`src/rtl/sunflower_pkg.sv`:
```
// Shared definitions for the light optimizer: ADC word width, the sweep
// scanner state encoding and the sweep defaults used by the servo driver.
package sunflower_pkg;

    localparam int ADC_W           = 12;
    localparam int N_POS_DEF       = 16;
    localparam int POS_W_DEF       = 4;
    localparam int SETTLE_CYC_DEF  = 1000;
    localparam int ADC_TIMEOUT_DEF = 4095;

    typedef logic [ADC_W-1:0] adc_word_t;

    // Scanner FSM encoding, kept as plain constants for older tools.
    localparam logic [2:0] ST_IDLE    = 3'd0;
    localparam logic [2:0] ST_MOVE    = 3'd1;
    localparam logic [2:0] ST_SETTLE  = 3'd2;
    localparam logic [2:0] ST_REQ     = 3'd3;
    localparam logic [2:0] ST_CAPTURE = 3'd4;
    localparam logic [2:0] ST_NEXT    = 3'd5;
    localparam logic [2:0] ST_DONE    = 3'd6;

    // Unsigned strict compare; equality must not count as a new peak.
    function automatic logic is_greater(input adc_word_t a, input adc_word_t b);
        return (a > b);
    endfunction

endpackage

```
`src/rtl/light_sweep_scanner_if.sv`:
```
// ADC conversion handshake: level request from the scanner, strobed result
// from the converter.
interface light_sweep_scanner_if;
    import sunflower_pkg::*;

    logic      adc_req;
    logic      adc_valid;
    adc_word_t adc_data;

    modport master (output adc_req, input adc_valid, input adc_data);
    modport slave  (input adc_req, output adc_valid, output adc_data);

endinterface

```
`src/rtl/sweep_peak_tracker.sv`:
```
// Running maximum of the sweep samples and the position where it first
// appeared. Cleared at sweep start, updated once per captured sample.
module sweep_peak_tracker
    import sunflower_pkg::*;
#(
    parameter int POS_W = POS_W_DEF
) (
    input  logic             clk,
    input  logic             reset_n,
    input  logic             clear,
    input  logic             update,
    input  adc_word_t        value,
    input  logic [POS_W-1:0] value_pos,
    output adc_word_t        peak_val,
    output logic [POS_W-1:0] peak_pos
);

    adc_word_t        peak_val_r;
    logic [POS_W-1:0] peak_pos_r;

    // Peak registers: strictly larger samples replace the peak, ties keep the earlier position.
    always_ff @(posedge clk or negedge reset_n) begin
        if (!reset_n) begin
            peak_val_r <= {ADC_W{1'b0}};
            peak_pos_r <= {POS_W{1'b0}};
        end else if (clear) begin
            peak_val_r <= {ADC_W{1'b0}};
            peak_pos_r <= {POS_W{1'b0}};
        end else if (update && is_greater(value, peak_val_r)) begin
            peak_val_r <= value;
            peak_pos_r <= value_pos;
        end
    end

    assign peak_val = peak_val_r;
    assign peak_pos = peak_pos_r;

endmodule

```
`src/rtl/light_sweep_scanner.sv`:
```
// Sweep sampler: steps the panel through N_POS positions, waits for the
// mechanics to settle, takes one ADC conversion per position and tracks the
// brightest position of the sweep.
module light_sweep_scanner
    import sunflower_pkg::*;
#(
    parameter int N_POS       = N_POS_DEF,
    parameter int POS_W       = POS_W_DEF,
    parameter int SETTLE_CYC  = SETTLE_CYC_DEF,
    parameter int ADC_TIMEOUT = ADC_TIMEOUT_DEF
) (
    input  logic                   clk,
    input  logic                   reset_n,
    input  logic                   start,
    light_sweep_scanner_if.master  adc,
    output logic [POS_W-1:0]       pos,
    output logic                   busy,
    output adc_word_t              sample,
    output logic                   sample_valid,
    output adc_word_t              peak_val,
    output logic [POS_W-1:0]       peak_pos,
    output logic                   done,
    output logic                   err
);

    localparam int SET_W = (SETTLE_CYC > 1) ? $clog2(SETTLE_CYC) : 1;
    localparam int TMO_W = $clog2(ADC_TIMEOUT + 1);

    localparam logic [SET_W-1:0] SETTLE_LOAD = SET_W'(SETTLE_CYC - 1);
    localparam logic [TMO_W-1:0] TMO_LAST    = TMO_W'(ADC_TIMEOUT - 1);
    localparam logic [POS_W-1:0] LAST_POS    = POS_W'(N_POS - 1);

    logic [2:0]       state_r;
    logic [2:0]       state_nxt_s;
    logic [SET_W-1:0] settle_cnt_r;
    logic [TMO_W-1:0] tmo_cnt_r;
    logic [POS_W-1:0] pos_r;
    logic             busy_r;
    logic             adc_req_r;
    adc_word_t        sample_r;
    logic             sample_valid_r;
    logic             done_r;
    logic             err_r;

    logic             start_acc_s;
    logic             handshake_s;
    logic             tmo_hit_s;
    logic             settle_zero_s;

    // Handshake only counts while the request is up (REQ state); a strobe
    // in the same cycle as the last timeout cycle still wins.
    assign start_acc_s   = (state_r == ST_IDLE) && start;
    assign handshake_s   = (state_r == ST_REQ) && adc.adc_valid;
    assign tmo_hit_s     = (state_r == ST_REQ) && !adc.adc_valid && (tmo_cnt_r == TMO_LAST);
    assign settle_zero_s = (settle_cnt_r == {SET_W{1'b0}});

    // Next-state decode for the sweep sequence.
    always_comb begin
        state_nxt_s = state_r;
        case (state_r)
            ST_IDLE: begin
                if (start) state_nxt_s = ST_MOVE;
                else       state_nxt_s = ST_IDLE;
            end
            ST_MOVE:   state_nxt_s = ST_SETTLE;
            ST_SETTLE: begin
                if (settle_zero_s) state_nxt_s = ST_REQ;
                else               state_nxt_s = ST_SETTLE;
            end
            ST_REQ: begin
                if (handshake_s)    state_nxt_s = ST_CAPTURE;
                else if (tmo_hit_s) state_nxt_s = ST_CAPTURE;
                else                state_nxt_s = ST_REQ;
            end
            ST_CAPTURE: state_nxt_s = ST_NEXT;
            ST_NEXT: begin
                if (pos_r == LAST_POS) state_nxt_s = ST_DONE;
                else                   state_nxt_s = ST_MOVE;
            end
            ST_DONE:   state_nxt_s = ST_IDLE;
            default:   state_nxt_s = ST_IDLE;
        endcase
    end

    // State register.
    always_ff @(posedge clk or negedge reset_n) begin
        if (!reset_n) state_r <= ST_IDLE;
        else          state_r <= state_nxt_s;
    end

    // Settle countdown (loaded on each move) and ADC timeout counter (cleared on each move).
    always_ff @(posedge clk or negedge reset_n) begin
        if (!reset_n) begin
            settle_cnt_r <= {SET_W{1'b0}};
            tmo_cnt_r    <= {TMO_W{1'b0}};
        end else begin
            case (state_r)
                ST_MOVE: begin
                    settle_cnt_r <= SETTLE_LOAD;
                    tmo_cnt_r    <= {TMO_W{1'b0}};
                end
                ST_SETTLE: begin
                    if (!settle_zero_s) settle_cnt_r <= settle_cnt_r - SET_W'(1);
                end
                ST_REQ: begin
                    if (!handshake_s && !tmo_hit_s) tmo_cnt_r <= tmo_cnt_r + TMO_W'(1);
                end
                default: begin
                    settle_cnt_r <= settle_cnt_r;
                    tmo_cnt_r    <= tmo_cnt_r;
                end
            endcase
        end
    end

    // Sweep datapath: position, busy, captured sample and sticky timeout flag.
    always_ff @(posedge clk or negedge reset_n) begin
        if (!reset_n) begin
            pos_r    <= {POS_W{1'b0}};
            busy_r   <= 1'b0;
            sample_r <= {ADC_W{1'b0}};
            err_r    <= 1'b0;
        end else begin
            case (state_r)
                ST_IDLE: begin
                    if (start) begin
                        pos_r  <= {POS_W{1'b0}};
                        busy_r <= 1'b1;
                        err_r  <= 1'b0;
                    end
                end
                ST_REQ: begin
                    if (handshake_s) begin
                        sample_r <= adc.adc_data;
                    end else if (tmo_hit_s) begin
                        sample_r <= {ADC_W{1'b0}};
                        err_r    <= 1'b1;
                    end
                end
                ST_NEXT: begin
                    if (pos_r != LAST_POS) pos_r <= pos_r + POS_W'(1);
                end
                ST_DONE: busy_r <= 1'b0;
                default: pos_r  <= pos_r;
            endcase
        end
    end

    // Registered strobes decoded from the state being entered.
    always_ff @(posedge clk or negedge reset_n) begin
        if (!reset_n) begin
            adc_req_r      <= 1'b0;
            sample_valid_r <= 1'b0;
            done_r         <= 1'b0;
        end else begin
            adc_req_r      <= (state_nxt_s == ST_REQ);
            sample_valid_r <= (state_nxt_s == ST_CAPTURE);
            done_r         <= (state_nxt_s == ST_DONE);
        end
    end

    sweep_peak_tracker #(
        .POS_W (POS_W)
    ) u_peak (
        .clk       (clk),
        .reset_n   (reset_n),
        .clear     (start_acc_s),
        .update    (state_r == ST_CAPTURE),
        .value     (sample_r),
        .value_pos (pos_r),
        .peak_val  (peak_val),
        .peak_pos  (peak_pos)
    );

    assign adc.adc_req  = adc_req_r;
    assign pos          = pos_r;
    assign busy         = busy_r;
    assign sample       = sample_r;
    assign sample_valid = sample_valid_r;
    assign done         = done_r;
    assign err          = err_r;

endmodule
```
`src/flat_wrapper.sv`:
```
// flat-port wrapper written by rule: the top's interface ports become plain ports
module light_sweep_scanner_flat import sunflower_pkg::*;
#(
    parameter int N_POS       = N_POS_DEF,
    parameter int POS_W       = POS_W_DEF,
    parameter int SETTLE_CYC  = SETTLE_CYC_DEF,
    parameter int ADC_TIMEOUT = ADC_TIMEOUT_DEF
)
  (clk, reset_n, start, pos, busy, sample, sample_valid, peak_val, peak_pos, done, err, adc_adc_req, adc_adc_valid, adc_adc_data);
  light_sweep_scanner_if adc_i ();
  input  logic clk;
  input  logic reset_n;
  input  logic start;
  output logic [POS_W-1:0] pos;
  output logic busy;
  output adc_word_t sample;
  output logic sample_valid;
  output adc_word_t peak_val;
  output logic [POS_W-1:0] peak_pos;
  output logic done;
  output logic err;
  output wire logic [$bits(adc_i.adc_req)-1:0] adc_adc_req;
  input wire logic [$bits(adc_i.adc_valid)-1:0] adc_adc_valid;
  input wire logic [$bits(adc_i.adc_data)-1:0] adc_adc_data;
  assign adc_adc_req = adc_i.adc_req;
  assign adc_i.adc_valid = adc_adc_valid;
  assign adc_i.adc_data = adc_adc_data;
  light_sweep_scanner #(.N_POS(N_POS), .POS_W(POS_W), .SETTLE_CYC(SETTLE_CYC), .ADC_TIMEOUT(ADC_TIMEOUT)) u_core (.clk(clk), .reset_n(reset_n), .start(start), .adc(adc_i), .pos(pos), .busy(busy), .sample(sample), .sample_valid(sample_valid), .peak_val(peak_val), .peak_pos(peak_pos), .done(done), .err(err));
endmodule
```
`config.mk`:
```
export PLATFORM = asap7
export DESIGN_NAME = light_sweep_scanner_flat
export DESIGN_NICKNAME = d
export VERILOG_FILES = /design/src/rtl/sunflower_pkg.sv /design/src/rtl/light_sweep_scanner_if.sv /design/src/rtl/sweep_peak_tracker.sv /design/src/rtl/light_sweep_scanner.sv /design/src/flat_wrapper.sv
export SDC_FILE = /design/constraint.sdc
export NUM_CORES = 1
export LEC_CHECK = 0
export ABC_AREA = 1
export BUFFER_PORTS_ARGS = -buffer_cell BUFx3_ASAP7_75t_R
export CAP_MARGIN = 5
export CORE_MARGIN = 2
export CORE_UTILIZATION = 35
export CORNER = WC
export DETAILED_ROUTE_END_ITERATION = 10
export GPL_TIMING_DRIVEN = 1
export PLACE_DENSITY = 0.61
export SYNTH_ARGS = -nofsm -noshare
export SYNTH_HDL_FRONTEND = slang
export SYNTH_SLANG_ARGS = --single-unit
export TNS_END_PERCENT = 30
```
`constraint.sdc`:
```
# times in ps, capacitances in fF
create_clock -name clk -period 430 [get_ports clk]
set_input_delay 107.5 -clock clk [delete_from_list [all_inputs] [get_ports clk]]
set_output_delay 107.5 -clock clk [all_outputs]
set_load 0.5 [all_outputs]
```
Yosys cells after proc, flatten, opt, wreduce, memory -nomap -nowiden:

Cells that the tools add are included.

* bits of input ports: 16
* register bits after elaboration: 62
* logic and storage cells: 83
* output and inout port bits: 37

* add/sub/neg operators: 3
* magnitude comparators: 1
* reduce and logical (&&, ||, !) cells: 24
* equal/unequal tests: 18
* mux-type cells: 25

Operator list (number)
* two-way mux 12 bit: 5
* one-hot mux 12 bit (2 select lines): 1
* one-hot mux 10 bit (2 select lines): 1
* one-hot mux 3 bit (6 select lines): 1
* two-way mux 4 bit: 4
* == test 3 bit, second input constant: 5
* nonzero test 2 bit: 7
* adder 12 x 1 -> 12 bit, second input constant: 1
* == test 12 bit, second input constant: 1
* greater-than comparator 12 bit: 1
* zero test 10 bit: 1
* two-way mux 10 bit: 1
* subtractor 10 x 1 -> 10 bit, second input constant: 1
* == test 3 x 2 -> 1 bit, second input constant: 3
* two-way mux 3 bit: 3
* inequality test 2 bit, second input constant: 4
* one-hot mux 4 bit (2 select lines): 1
* AND reduction 2 bit: 4
* logical AND 1 bit: 6
* two-way mux 1 bit: 6
* adder 4 x 1 -> 4 bit, second input constant: 1
* == test 4 bit, second input constant: 1
* inequality test 2 x 1 -> 1 bit, second input constant: 2
* inequality test 4 bit, second input constant: 1
* 6 further kinds: 9

Depth between registers and ports, before layout:

Gate-level depths: netlist of the first run.

* depth after elaboration: 7
* mapped depth: 11
* depth with buffers taken out: 10

Modules after synthesis:

Synthesis of the first run repeated with hierarchy kept, for this count alone.

* cells, all modules: 433
* area, all modules: 59.064 µm²

Modules (own cells, without submodules)
* light_sweep_scanner: area each 37.850 µm², times used 1, cells each 263
* sweep_peak_tracker: area each 21.214 µm², times used 1, cells each 170

Least setup slack after synthesis of the first run:

OpenSTA, ideal clock, no wires.

* kind: reg2reg
* start point: register u_core.u_peak.peak_val_r[7] (netlist: u_core.u_peak.peak_val[7])
* end point: register u_core.u_peak.peak_val_r[7] (netlist: u_core.u_peak.peak_val[7])
* arrival time: 417.6 ps
* path slack: -28.1 ps
* buffers on the path: 1
* setup time: 40.5 ps
* clock period less this slack: 458.1 ps
* stages on the path, launching flop included: 10
* cells stage by stage: DFFASRHQNx1 > XOR2x1 > NOR2x1 > NAND2x1 > INVx1 > NAND3x1 > NAND2x2 > BUFx3 > NAND3x1 > OAI21x1

* longest elaborated chain between the ends: 3

RTL lines
* from (decl): line sweep_peak_tracker.sv:18 `adc_word_t peak_val_r;`
* from (signal assigned): line sweep_peak_tracker.sv:24 `peak_val_r <= {ADC_W{1'b0}};`
* from (signal assigned): line sweep_peak_tracker.sv:27 `peak_val_r <= {ADC_W{1'b0}};`
* from (signal assigned): line sweep_peak_tracker.sv:30 `peak_val_r <= value;`
* greater-than comparator 12 bit: line sunflower_pkg.sv:24 `return (a > b);`
* logical AND 1 bit: line sweep_peak_tracker.sv:29 `end else if (update && is_greater(value, peak_val_r)) begin`
* nonzero test 2 bit (no source line)

Every way passes these cells.
A chain may end at the register's enable or synchronous reset.

Worst setup path in the final report of the first run:

* start point: register u_core.u_peak.peak_val_r[11] (netlist: u_core.u_peak.peak_val[11])
* end point: register u_core.u_peak.peak_val_r[1] (netlist: u_core.u_peak.peak_val[1])

Same word-level chain as after synthesis.

==> results of run 1 <==
## metal layers
metal  routed length, um  share of wire, %  track usage (%)  vias to the layer above
M5                    38               3.3             1.61                        0
M1                     -                 -                -                     1569
M3                   566                50             10.3                      159
M4                    87               7.7             2.09                       39
M7                     0                 0                0                        -
M6                     0                 0                0                        0
M2                   443                39             10.8                     2194
## area by class of cell
type	instances	area share (%)
multi-input combinational	250	38.7
sequential	62	32.8
timing repair buffer	109	12.9
inverter	79	5.20
tie	62	3.79
tap	92	3.75
clock buffer	13	2.38
clock inverter	3	0.367
## final timing paths
check | start | end | slack, ps
min | reset_n | u_core.sample[10] | 23
max | u_core.u_peak.peak_val[11] | u_core.u_peak.peak_val[1] | 3
min in group clk | adc_adc_data[10] | u_core.sample[10] | 41
max in group asynchronous | reset_n | u_core.u_peak.peak_pos[3] | 280
min reg2reg | u_core.settle_cnt_r[4] | u_core.settle_cnt_r[4] | 82
max reg2reg | u_core.u_peak.peak_val[11] | u_core.u_peak.peak_val[1] | 3
## kinds of logic (layout without fill, tap and decap cells)
logic type	after synthesis	in the layout
buffers and inverters	88	204
AO/OA/AOI/OAI	98	98
other	1	62
AND/OR/NAND/NOR	137	137
XOR/XNOR	15	15
flip-flops	62	62
## power groups by stage
stage / logic [uW] / registers, uW / clock network (uW)
2_1_floorplan: 3.49 / 92.2 / 0
3_3_place_gp: 9.31 / 92.2 / 0
3_5_place_dp: 9.30 / 92.2 / 0
4_1_cts: 9.35 / 89.6 / 114
5_1_grt: 10.2 / 89.5 / 118
6_report: 9.39 / 89.6 / 112
## critical path, stage by stage, from the launching register on
cell and delay [ps]:
DFFASRHQNx1 113, XNOR2x2 74, NAND2x2 26, NOR3x1 28, NAND2x1 24, NOR2x1 19
NOR2x1 19, OAI21x1 26, BUFx3 44, OAI21x1 19
## repair_timing
action / 4_1_cts / 5_1_grt
setup buffers: 4 / 1
setup endpoints to repair: 8 / 31
gates cloned: 1 / 0
pin swaps: 3 / 9
resized for setup: 2 / 6
## stage by stage
step           std cells  TNS (ps)  setup WS, ps  hold WS (ps)
3_3_place_gp         648         0          4.23          82.3
4_1_cts              669    -0.606        -0.606          21.0
3_5_place_dp         648     -1.33        -0.817          83.6
2_1_floorplan        462      -521         -25.2          79.3
6_report             670         0          2.77          23.4
5_1_grt              670      -211         -14.9          20.4
## registers in the layout (all words and copies together) (netlist names)
register,cells
u_core.state_r,3
u_core.settle_cnt_r,10
u_core.tmo_cnt_r,12
u_core.u_peak.peak_pos,4
u_core.adc.adc_req,1
u_core.sample,12
u_core.busy,1
u_core.sample_valid,1
u_core.pos,4
u_core.err,1
u_core.u_peak.peak_val,12
u_core.done,1
## cells in the mapped netlist, types with 2 or more instances
cell type    count  share of area [%]
AND2x2           7                1.1
AND3x1          14                2.2
AND4x1           2               0.37
AO21x1          22                3.5
AO22x1          13                3.1
AOI21x1         14                2.9
AOI22x1          2               0.52
BUFx2            5               0.66
BUFx3            2               0.31
BUFx6f           2               0.52
DFFASRHQNx1     62                 42
INVx1           66                5.2
INVx2           12                1.3
NAND2x1         44                6.9
NAND2x2          2               0.52
NAND3x1         22                6.3
NOR2x1          29                4.6
NOR3x1           3               0.86
OA21x2           9                1.7
OAI21x1         36                7.5
OR3x1           10                1.6
OR4x1            2               0.37
XNOR2x2          8                2.3
XOR2x1           3               0.94
XOR2x2           4                1.2
## layout by cell type, fill, tap and decap left out
cell type	netlist	routed
BUFx8	0	1
INVx2	12	14
XOR2x1	3	3
DFFASRHQNx1	62	62
INVx4	0	1
NAND2x2	2	4
AO22x1	13	13
AND4x1	2	2
AOI22x1	2	2
AO21x1	22	22
AND2x2	7	7
NAND3x1	22	22
INVx5	0	1
OR4x1	2	2
AOI21x1	14	14
NOR3x1	3	3
BUFx6f	2	5
INVx3	1	3
NOR2x1	29	29
AND3x1	14	14
XNOR2x2	8	8
AND5x1	1	1
XOR2x2	4	4
BUFx2	5	39
INVx1	66	63
BUFx10	0	3
BUFx3	2	65
OR3x1	10	10
TIEHIx1	1	62
OAI22x1	1	1
OA21x2	9	9
NAND3x2	1	1
AO32x1	1	1
OAI21x1	36	36
NAND2x1	44	42
BUFx4	0	9
==> impl_metrics.yaml, run 1 <==
power_and_ir_drop:
  internal_power_uw: 153
  combPwrFrac_pct: 4.5
  power.share.clock_pct: 53.0
  power_density_nw_per_um2: 2940
  finalPower_uw: 211
  vdd_drop_max_mv: 1.39
  p_leak_uw: 0.886
  p_switching_uw: 56.9
  seq_power_share_pct: 42.5
  switching_share_pct: 27.0
logic_synthesis:
  ys_types: 31
  synth_xor_area_share_pct: 4.40
  ys_seq_area_share_pct: 42.2
  synthFlopType: "DFFASRHQNx1"
  ys_ff_latch: 62
  synth-async-reset-ratio_pct: 100
  synth_fa_ha_area_share_pct: 0
  synth_warnings: 1
  synth_compound_area_share_pct: 19.7
  syn_area_um2: 55.6
  synth_simple_gate_area_share_pct: 25.6
  synth.avg_cell_area_um2: 0.139
  synth_comb_area_leader: "simple AND/OR/NAND/NOR gates"
  syn_inst: 401
setup_path:
  ff2ff_path_depth: 9
  crit_type: "reg -> reg"
  required_ps: 489
  crit_path_start_kind: "register"
  endpoint_kind: "register"
  cp_data_arrival_time_ps: 486
  crit_fanout: 4
sta:
  hold_viol: 0
  rsz0062_at_grt: "true"
  slew_violations: 0
  fin_skew_ps: 6.78
  worst_pin_slew_ps: 136
  relSlewSlack_pct: 57.6
  timing.fmax_ghz: 2.34
  setup_viol: 0
  period_share_pct: 99.4
  fin_crit_ps: 427
die:
  ios: 53
  start_util_pct: 35.8
  placement_rows: 46
  coreArea_um2: 156
  die_w_um: 16.6
  chipHeight_um: 16.6
  die_area_um2: 276
layout:
  diodes: 0
  drive_above_1_share_pct: 30.1
  area.growth.synth_to_final_pct: 28.6
  multi_input_area_um2: 27.7
  post-route-util_pct: 46.0
  fin_nets: 589
  seqCellArea_um2: 23.5
  design_area_um2: 71.6
  fillers: 841
clock_tree:
  cts_made_buffers: 9
  cts_root_buffer: "BUFx4"
  holdBufCountCts: 0
  clkSlewWorstSetupHoldPaths_ps: 35
  ctsLongestPathBuffers: 2
  numClockSinks: 62
  clk_latency_ps: 92
  cts_tree: "built"
  h-tree-depth: 3
grt:
  grt_max_degree: 27
  grt_usage_pct: 5.09
  grt_pass1_vias: 3756
  grt-ovfl-total: 0
  grt_first_pass_wirelength_um: 1830
route:
  vias: 3961
  drt_wl_total_um: 1140
  ant_nets: 0
  wl_per_cell_um: 1.70
  drc_errors: 0
  vias_per_cell: 5.91
  dr.pass1.iters: 3
  drtIter0Drc: 73
placement:
  place_hpwl_um: 895
  io_buffers: 52
  gp_congestion: 0.558
  placed_cell_area_um2: 69.0
status:
  status: "finished clean"
min_path:
  hp-class: "in -> async"
job:
  maxCapViolCount: 0
Power figures use the tool's default switching activity.
==> inputs of run 2 (changes only) <==
--- a/config.mk
+++ b/config.mk
@@ -5,7 +5,7 @@
 export SDC_FILE = /design/constraint.sdc
 export NUM_CORES = 1
 export LEC_CHECK = 0
-export ABC_AREA = 1
+export ABC_AREA = 0
 export BUFFER_PORTS_ARGS = -buffer_cell BUFx3_ASAP7_75t_R
 export CAP_MARGIN = 5
 export CORE_MARGIN = 2
@@ -13,7 +13,7 @@
 export CORNER = WC
 export DETAILED_ROUTE_END_ITERATION = 10
 export GPL_TIMING_DRIVEN = 1
-export PLACE_DENSITY = 0.61
+export PLACE_DENSITY = 0.68
 export SYNTH_ARGS = -nofsm -noshare
 export SYNTH_HDL_FRONTEND = slang
 export SYNTH_SLANG_ARGS = --single-unit
==> run 2 against run 1 <==
The run now ends with setup timing unresolved. Critical path depth shrank 2. Total power grew to 3.5 times the previous value. Combinational power grew to 44 times the previous value. Cell count shrank 6.1%. Via count grew 4.8%.
==> impl_metrics.yaml, run 2 <==
status:
  status: "complete, but fails checks"
  violations: "setup timing"
logic_synthesis:
  synth_top_area_share_pct: 44.6
  synth_comb_area_leader: "compound AO/OA/AOI/OAI gates"
  ys_seq_area_share_pct: 44.6
  synth.avg_cell_area_um2: 0.152
  syn_inst: 346
  synth-async-reset-ratio_pct: 100
  synth_xor_area_share_pct: 5.09
  synth_most_common_cell: "DFFASRHQNx1"
  synthTopCellsByCount: "62 x DFFASRHQNx1, 38 x INVx1, 28 x OAI21x1, 27 x OR4x1"
  synth_simple_gate_area_share_pct: 17.7
  synth_warnings: 1
  synthFlopType: "DFFASRHQNx1"
  syn_area_um2: 52.7
  synth_compound_area_share_pct: 24.2
  synth_area_leaders: "DFFASRHQNx1 45%, OAI21x1 6.2%, OR4x1 5.2%"
  synth_fa_ha_area_share_pct: 0
  ys_types: 44
  ys_ff_latch: 62
  synth_area_leader_cell: "DFFASRHQNx1"
placement:
  io_buffers: 52
  gp_congestion: 0.578
  place_hpwl_um: 889
  dp_slack_ps: -19.5
route:
  wl_per_cell_um: 1.89
  drc_errors: 0
  dr.pass1.iters: 4
  ant_nets: 0
  drtIter0Drc: 184
  drt_wl_total_um: 1190
  vias: 4150
  vias_per_cell: 6.60
sta:
  rsz0062_at_grt: "true"
  setup_viol: 19
  setup_slack_ps: -26.0
  timing.fmax_ghz: 2.19
  relSlewSlack_pct: 47.3
  hold_viol: 0
  worst_pin_slew_ps: 169
  slew_violations: 0
  fin_skew_ps: 6.31
  period_share_pct: 106
  setup_tns_ps: -285
  fin_crit_ps: 456
power_and_ir_drop:
  vdd_drop_max_mv: 2.27
  finalPower_uw: 728
  p_leak_uw: 0.806
  power_density_nw_per_um2: 10500
job:
  maxCapViolCount: 0
layout:
  diodes: 0
  layout_commonest_cell: "BUFx2"
  fillers: 723
  area.growth.synth_to_final_pct: 31.2
  seqCellArea_um2: 23.5
  drive_above_1_share_pct: 43.8
  layout_common_cells: "67 x BUFx2, 65 x BUFx3, 62 x DFFASRHQNx1, 62 x TIEHIx1, 37 x INVx1"
  multi_input_area_um2: 25.1
  fin_nets: 552
setup_path:
  crit_fanout: 8
  critPathTopFamily: "compound AO/OA/AOI/OAI gates"
  cp_slowest_stage_delay_ps: 114
  endpoint_kind: "register"
  crit_path_start_kind: "register"
  slowest_stage: "DFFASRHQNx1"
  crit_path_start: "u_core.sample[10]"
  r2r_start: "u_core.sample[10]"
  cp_data_arrival_time_ps: 514
  required_ps: 488
  cp_num_buf_inv: 2
  crit_type: "reg -> reg"
  path_cells: "BUFx3 -> INVx2 -> OA211x2 -> AO21x2 -> OR4x1 -> OA33x2 -> OAI21x1"
grt:
  grt_pass1_vias: 3786
  grt_usage_pct: 5.54
  grt_first_pass_wirelength_um: 1880
  grt-ovfl-total: 0
  grt_max_degree: 35
die:
  start_util_pct: 36.3
  coreArea_um2: 145
  ios: 53
  die_area_um2: 265
  die_w_um: 16.3
  chipHeight_um: 16.3
  placement_rows: 44
clock_tree:
  h-tree-depth: 3
  cts_root_buffer: "BUFx4"
  clk_latency_ps: 92
  ctsLongestPathBuffers: 2
  cts_tree: "built"
  clkSlewWorstSetupHoldPaths_ps: 32
  numClockSinks: 62
  cts_made_buffers: 9
min_path:
  hp-class: "in -> async"
==> run 2: cell type report <==
cell class                 instances  share of cell area [%]
clock inverter                     3                   0.337
tie                               62                    3.92
inverter                          52                    3.67
sequential                        62                    34.0
multi-input combinational        214                    36.2
tap                               88                    3.71
clock buffer                      13                    1.90
timing repair buffer             135                    16.2
==> run 2: path summary, 6_finish.rpt <==
kind,slack (ps),endpoint,depth (start not counted)
hold reg to reg,85,u_core.settle_cnt_r[9],1
min in group clk,38,u_core.sample[6],2
setup reg to reg,-26,u_core.u_peak.peak_pos[3],7
max in group asynchronous,267,u_core.settle_cnt_r[5],2
setup / recovery,-26,u_core.u_peak.peak_pos[3],7
hold / removal,29,u_core.sample[11],1
==> run 2: report_power, final <==
| part | leakage (uW) | internal (uW) | switching, uW |
|---|---|---|---|
| Sequential | 0.149 | 183 | 41.9 |
| Clock | 0.0245 | 43.1 | 48.6 |
| Combinational | 0.633 | 228 | 183 |
==> run 2: cells by family (layout without fill, tap and decap cells) <==
| kind of cell | after synthesis | count (layout) |
|---|---|---|
| AOI/OAI and AO/OA | 102 | 104 |
| xor gates and xnor gates | 16 | 16 |
| buffers and inverters | 71 | 203 |
| DFF | 62 | 62 |
| other | 1 | 62 |
| and+or+nand+nor | 94 | 94 |
==> run 2: stage by stage <==
stage	cells	util (%)	hold slack [ps]	instance area (um2)
after floorplan	407	-	78.8	55.4
after global placement	609	46.1	81.5	66.9
after detailed placement	609	46.1	85.9	66.9
after CTS	627	47.4	33.5	68.8
after global routing	629	47.7	29.2	69.2
final	629	47.7	29.2	69.2
==> run 2: timing repair <==
action / in CTS / in global routing
setup buffers: 0 / 2
pin swaps: 15 / 24
cloned: 2 / 0
resized for setup: 3 / 11
endpoints found under the setup margin: 24 / 33
hold buffers: 0 / 0
==> run 2: routing by layer <==
metal,vias up,routed length [um],track usage (%)
M7,-,0,0
M6,0,0,0
M1,1574,-,-
M3,253,585,10.8
M4,42,128,2.18
M2,2281,431,12.1
M5,0,44,1.95
==> inputs of run 3 (changes only) <==
--- a/config.mk
+++ b/config.mk
@@ -13,6 +13,7 @@
 export CORNER = WC
 export DETAILED_ROUTE_END_ITERATION = 10
 export GPL_TIMING_DRIVEN = 1
+export MAX_ROUTING_LAYER = M5
 export PLACE_DENSITY = 0.68
 export SYNTH_ARGS = -nofsm -noshare
 export SYNTH_HDL_FRONTEND = slang
==> run 3 against run 2 <==
The run still ends with setup timing unresolved. Routed wire length increased by 0.50%. Clock power is 16% higher. Register-to-register slack better by 12 ps. Cell area increased by 0.25%. Global-route usage up 1.7 points. Utilization rose by 0.12 points. Flip-flop and latch count did not move. Combinational power hardly changed. Critical endpoint is now u_core.u_peak.peak_pos[1].
==> impl_metrics.yaml, run 3 (synthesis gave the netlist of run 2 again) <==
clock_tree:
  clk_latency_ps: 91
  cts_root_buffer: "BUFx4"
  h-tree-depth: 3
  holdBufCountCts: 0
  cts_post_setup_buffers_inserted: 0
  cts_made_buffers: 9
  ctsLongestPathBuffers: 2
  clkSlewWorstSetupHoldPaths_ps: 32
  numClockSinks: 62
  cts_tree: "built"
sta:
  slew_violations: 0
  timing.fmax_ghz: 2.25
  worst_pin_slew_ps: 166
  period_share_pct: 103
  setup_slack_ps: -13.7
  rsz0062_at_grt: "true"
  fin_crit_ps: 444
  timing.hold.ws_ps: 30.5
  fin_skew_ps: 5.82
  setup_viol: 19
  relSlewSlack_pct: 48.1
  hold_viol: 0
route:
  wl_per_cell_um: 1.90
  vias_per_cell: 6.57
  dr.pass1.iters: 4
  drtIter0Drc: 86
  drt_wl_total_um: 1200
  vias: 4127
  ant_nets: 0
  drc_errors: 0
layout:
  stdcell_count: 628
  post-route-util_pct: 47.8
  area.growth.synth_to_final_pct: 31.6
  fin_nets: 551
  layout_common_cells: "65 x BUFx2, 63 x BUFx3, 62 x DFFASRHQNx1, 62 x TIEHIx1, 38 x INVx1"
  layout_commonest_cell: "BUFx2"
  drive_above_1_share_pct: 43.5
  diodes: 0
power_and_ir_drop:
  finalPower_uw: 741
  vdd_drop_max_mv: 2.35
  power_density_nw_per_um2: 10700
  p_leak_uw: 0.812
die:
  die_area_um2: 265
  start_util_pct: 36.3
  die_w_um: 16.3
  coreArea_um2: 145
  ios: 53
  placement_rows: 44
  chipHeight_um: 16.3
setup_path:
  required_ps: 487
  cp_data_arrival_time_ps: 501
  endpoint_kind: "register"
  crit_type: "reg -> reg"
  crit_fanout: 8
  crit_path_start_kind: "register"
placement:
  place_hpwl_um: 887
  io_buffers: 52
  gp_congestion: 0.620
  dp_cells: 609
status:
  status: "complete, but fails checks"
  violations: "setup timing"
grt:
  grt_pass1_vias: 3836
  grt_usage_pct: 7.24
  grt_first_pass_wirelength_um: 1880
  grt_max_degree: 35
  grt-ovfl-total: 0
job:
  maxCapViolCount: 0
min_path:
  hp-class: "in -> async"
[run 3: cell count changes in the layout (fill, tap and decap cells not counted)]
cell | previous run | this run
INVx3 | 3 | 4
INVx4 | 2 | 0
BUFx2 | 67 | 65
BUFx3 | 65 | 63
BUFx8 | 1 | 3
BUFx10 | 0 | 1
INVx1 | 37 | 38
[run 3: critical path: stages (launching register included)]
cell and delay (ps):
DFFASRHQNx1 123, XNOR2x1 46, OA211x2 62, AND5x1 36, OA21x2 34, BUFx6f 34
OA33x2 59, OAI21x1 14
[run 3: path summary, 6_finish.rpt]
| check | from | end | slack [ps] | cells after the start |
|---|---|---|---|---|
| setup / recovery | u_core.sample[10] | u_core.u_peak.peak_pos[1] | -14 | 7 |
| min in group clk | adc_adc_data[2] | u_core.sample[2] | 41 | 2 |
| setup reg to reg | u_core.sample[10] | u_core.u_peak.peak_pos[1] | -14 | 7 |
| max in group asynchronous | reset_n | u_core.settle_cnt_r[3] | 267 | 2 |
| hold / removal | reset_n | u_core.sample[9] | 31 | 1 |
| hold reg to reg | u_core.sample[3] | u_core.u_peak.peak_val[3] | 82 | 1 |
[run 3: per-stage QoR]
step           setup WS [ps]  TNS, ps  instance area (um2)
3_3_place_gp           -14.8     -211                 66.9
6_report               -13.7     -182                 69.3
5_1_grt                -23.7     -395                 69.3
2_1_floorplan          -34.4     -559                 55.4
3_5_place_dp           -21.9     -313                 66.9
4_1_cts                -12.7     -153                 69.2
[run 3: routing by layer]
| metal | wire [um] | vias to the layer above | track usage, % |
|---|---|---|---|
| M2 | 424 | 2287 | 12.0 |
| M1 | - | 1571 | - |
| M7 | 0 | - | - |
| M5 | 55 | 0 | 2.53 |
| M3 | 587 | 229 | 10.7 |
| M4 | 128 | 40 | 2.05 |
| M6 | 0 | 0 | - |
[run 3: layout make-up]
class	instances	area (um2)
Clock buffer	14	1.72
Clock inverter	2	0.146
Fill cell	748	75.7
Inverter	52	2.49
Multi-Input combinational cell	214	25.1
Sequential cell	62	23.5
Tap cell	88	2.57
Tie cell	62	2.71
Timing Repair Buffer	133	11.1
Timing Repair inverter	1	0.0729
[run 3: report_power, final]
| part | switching [uW] | internal, uW | leakage [uW] |
|---|---|---|---|
| combinational | 182 | 226 | 0.631 |
| sequential | 42.4 | 183 | 0.149 |
| clock | 47.7 | 58.4 | 0.0321 |
| total | 273 | 467 | 0.812 |
[run 3: timing repair]
action | 4_1_cts | 5_1_grt
gates cloned | 3 | 0
setup endpoints to repair | 23 | 30
endpoints found under the hold margin | 0 | 0
pin swaps | 13 | 7
gates resized for setup | 4 | 8
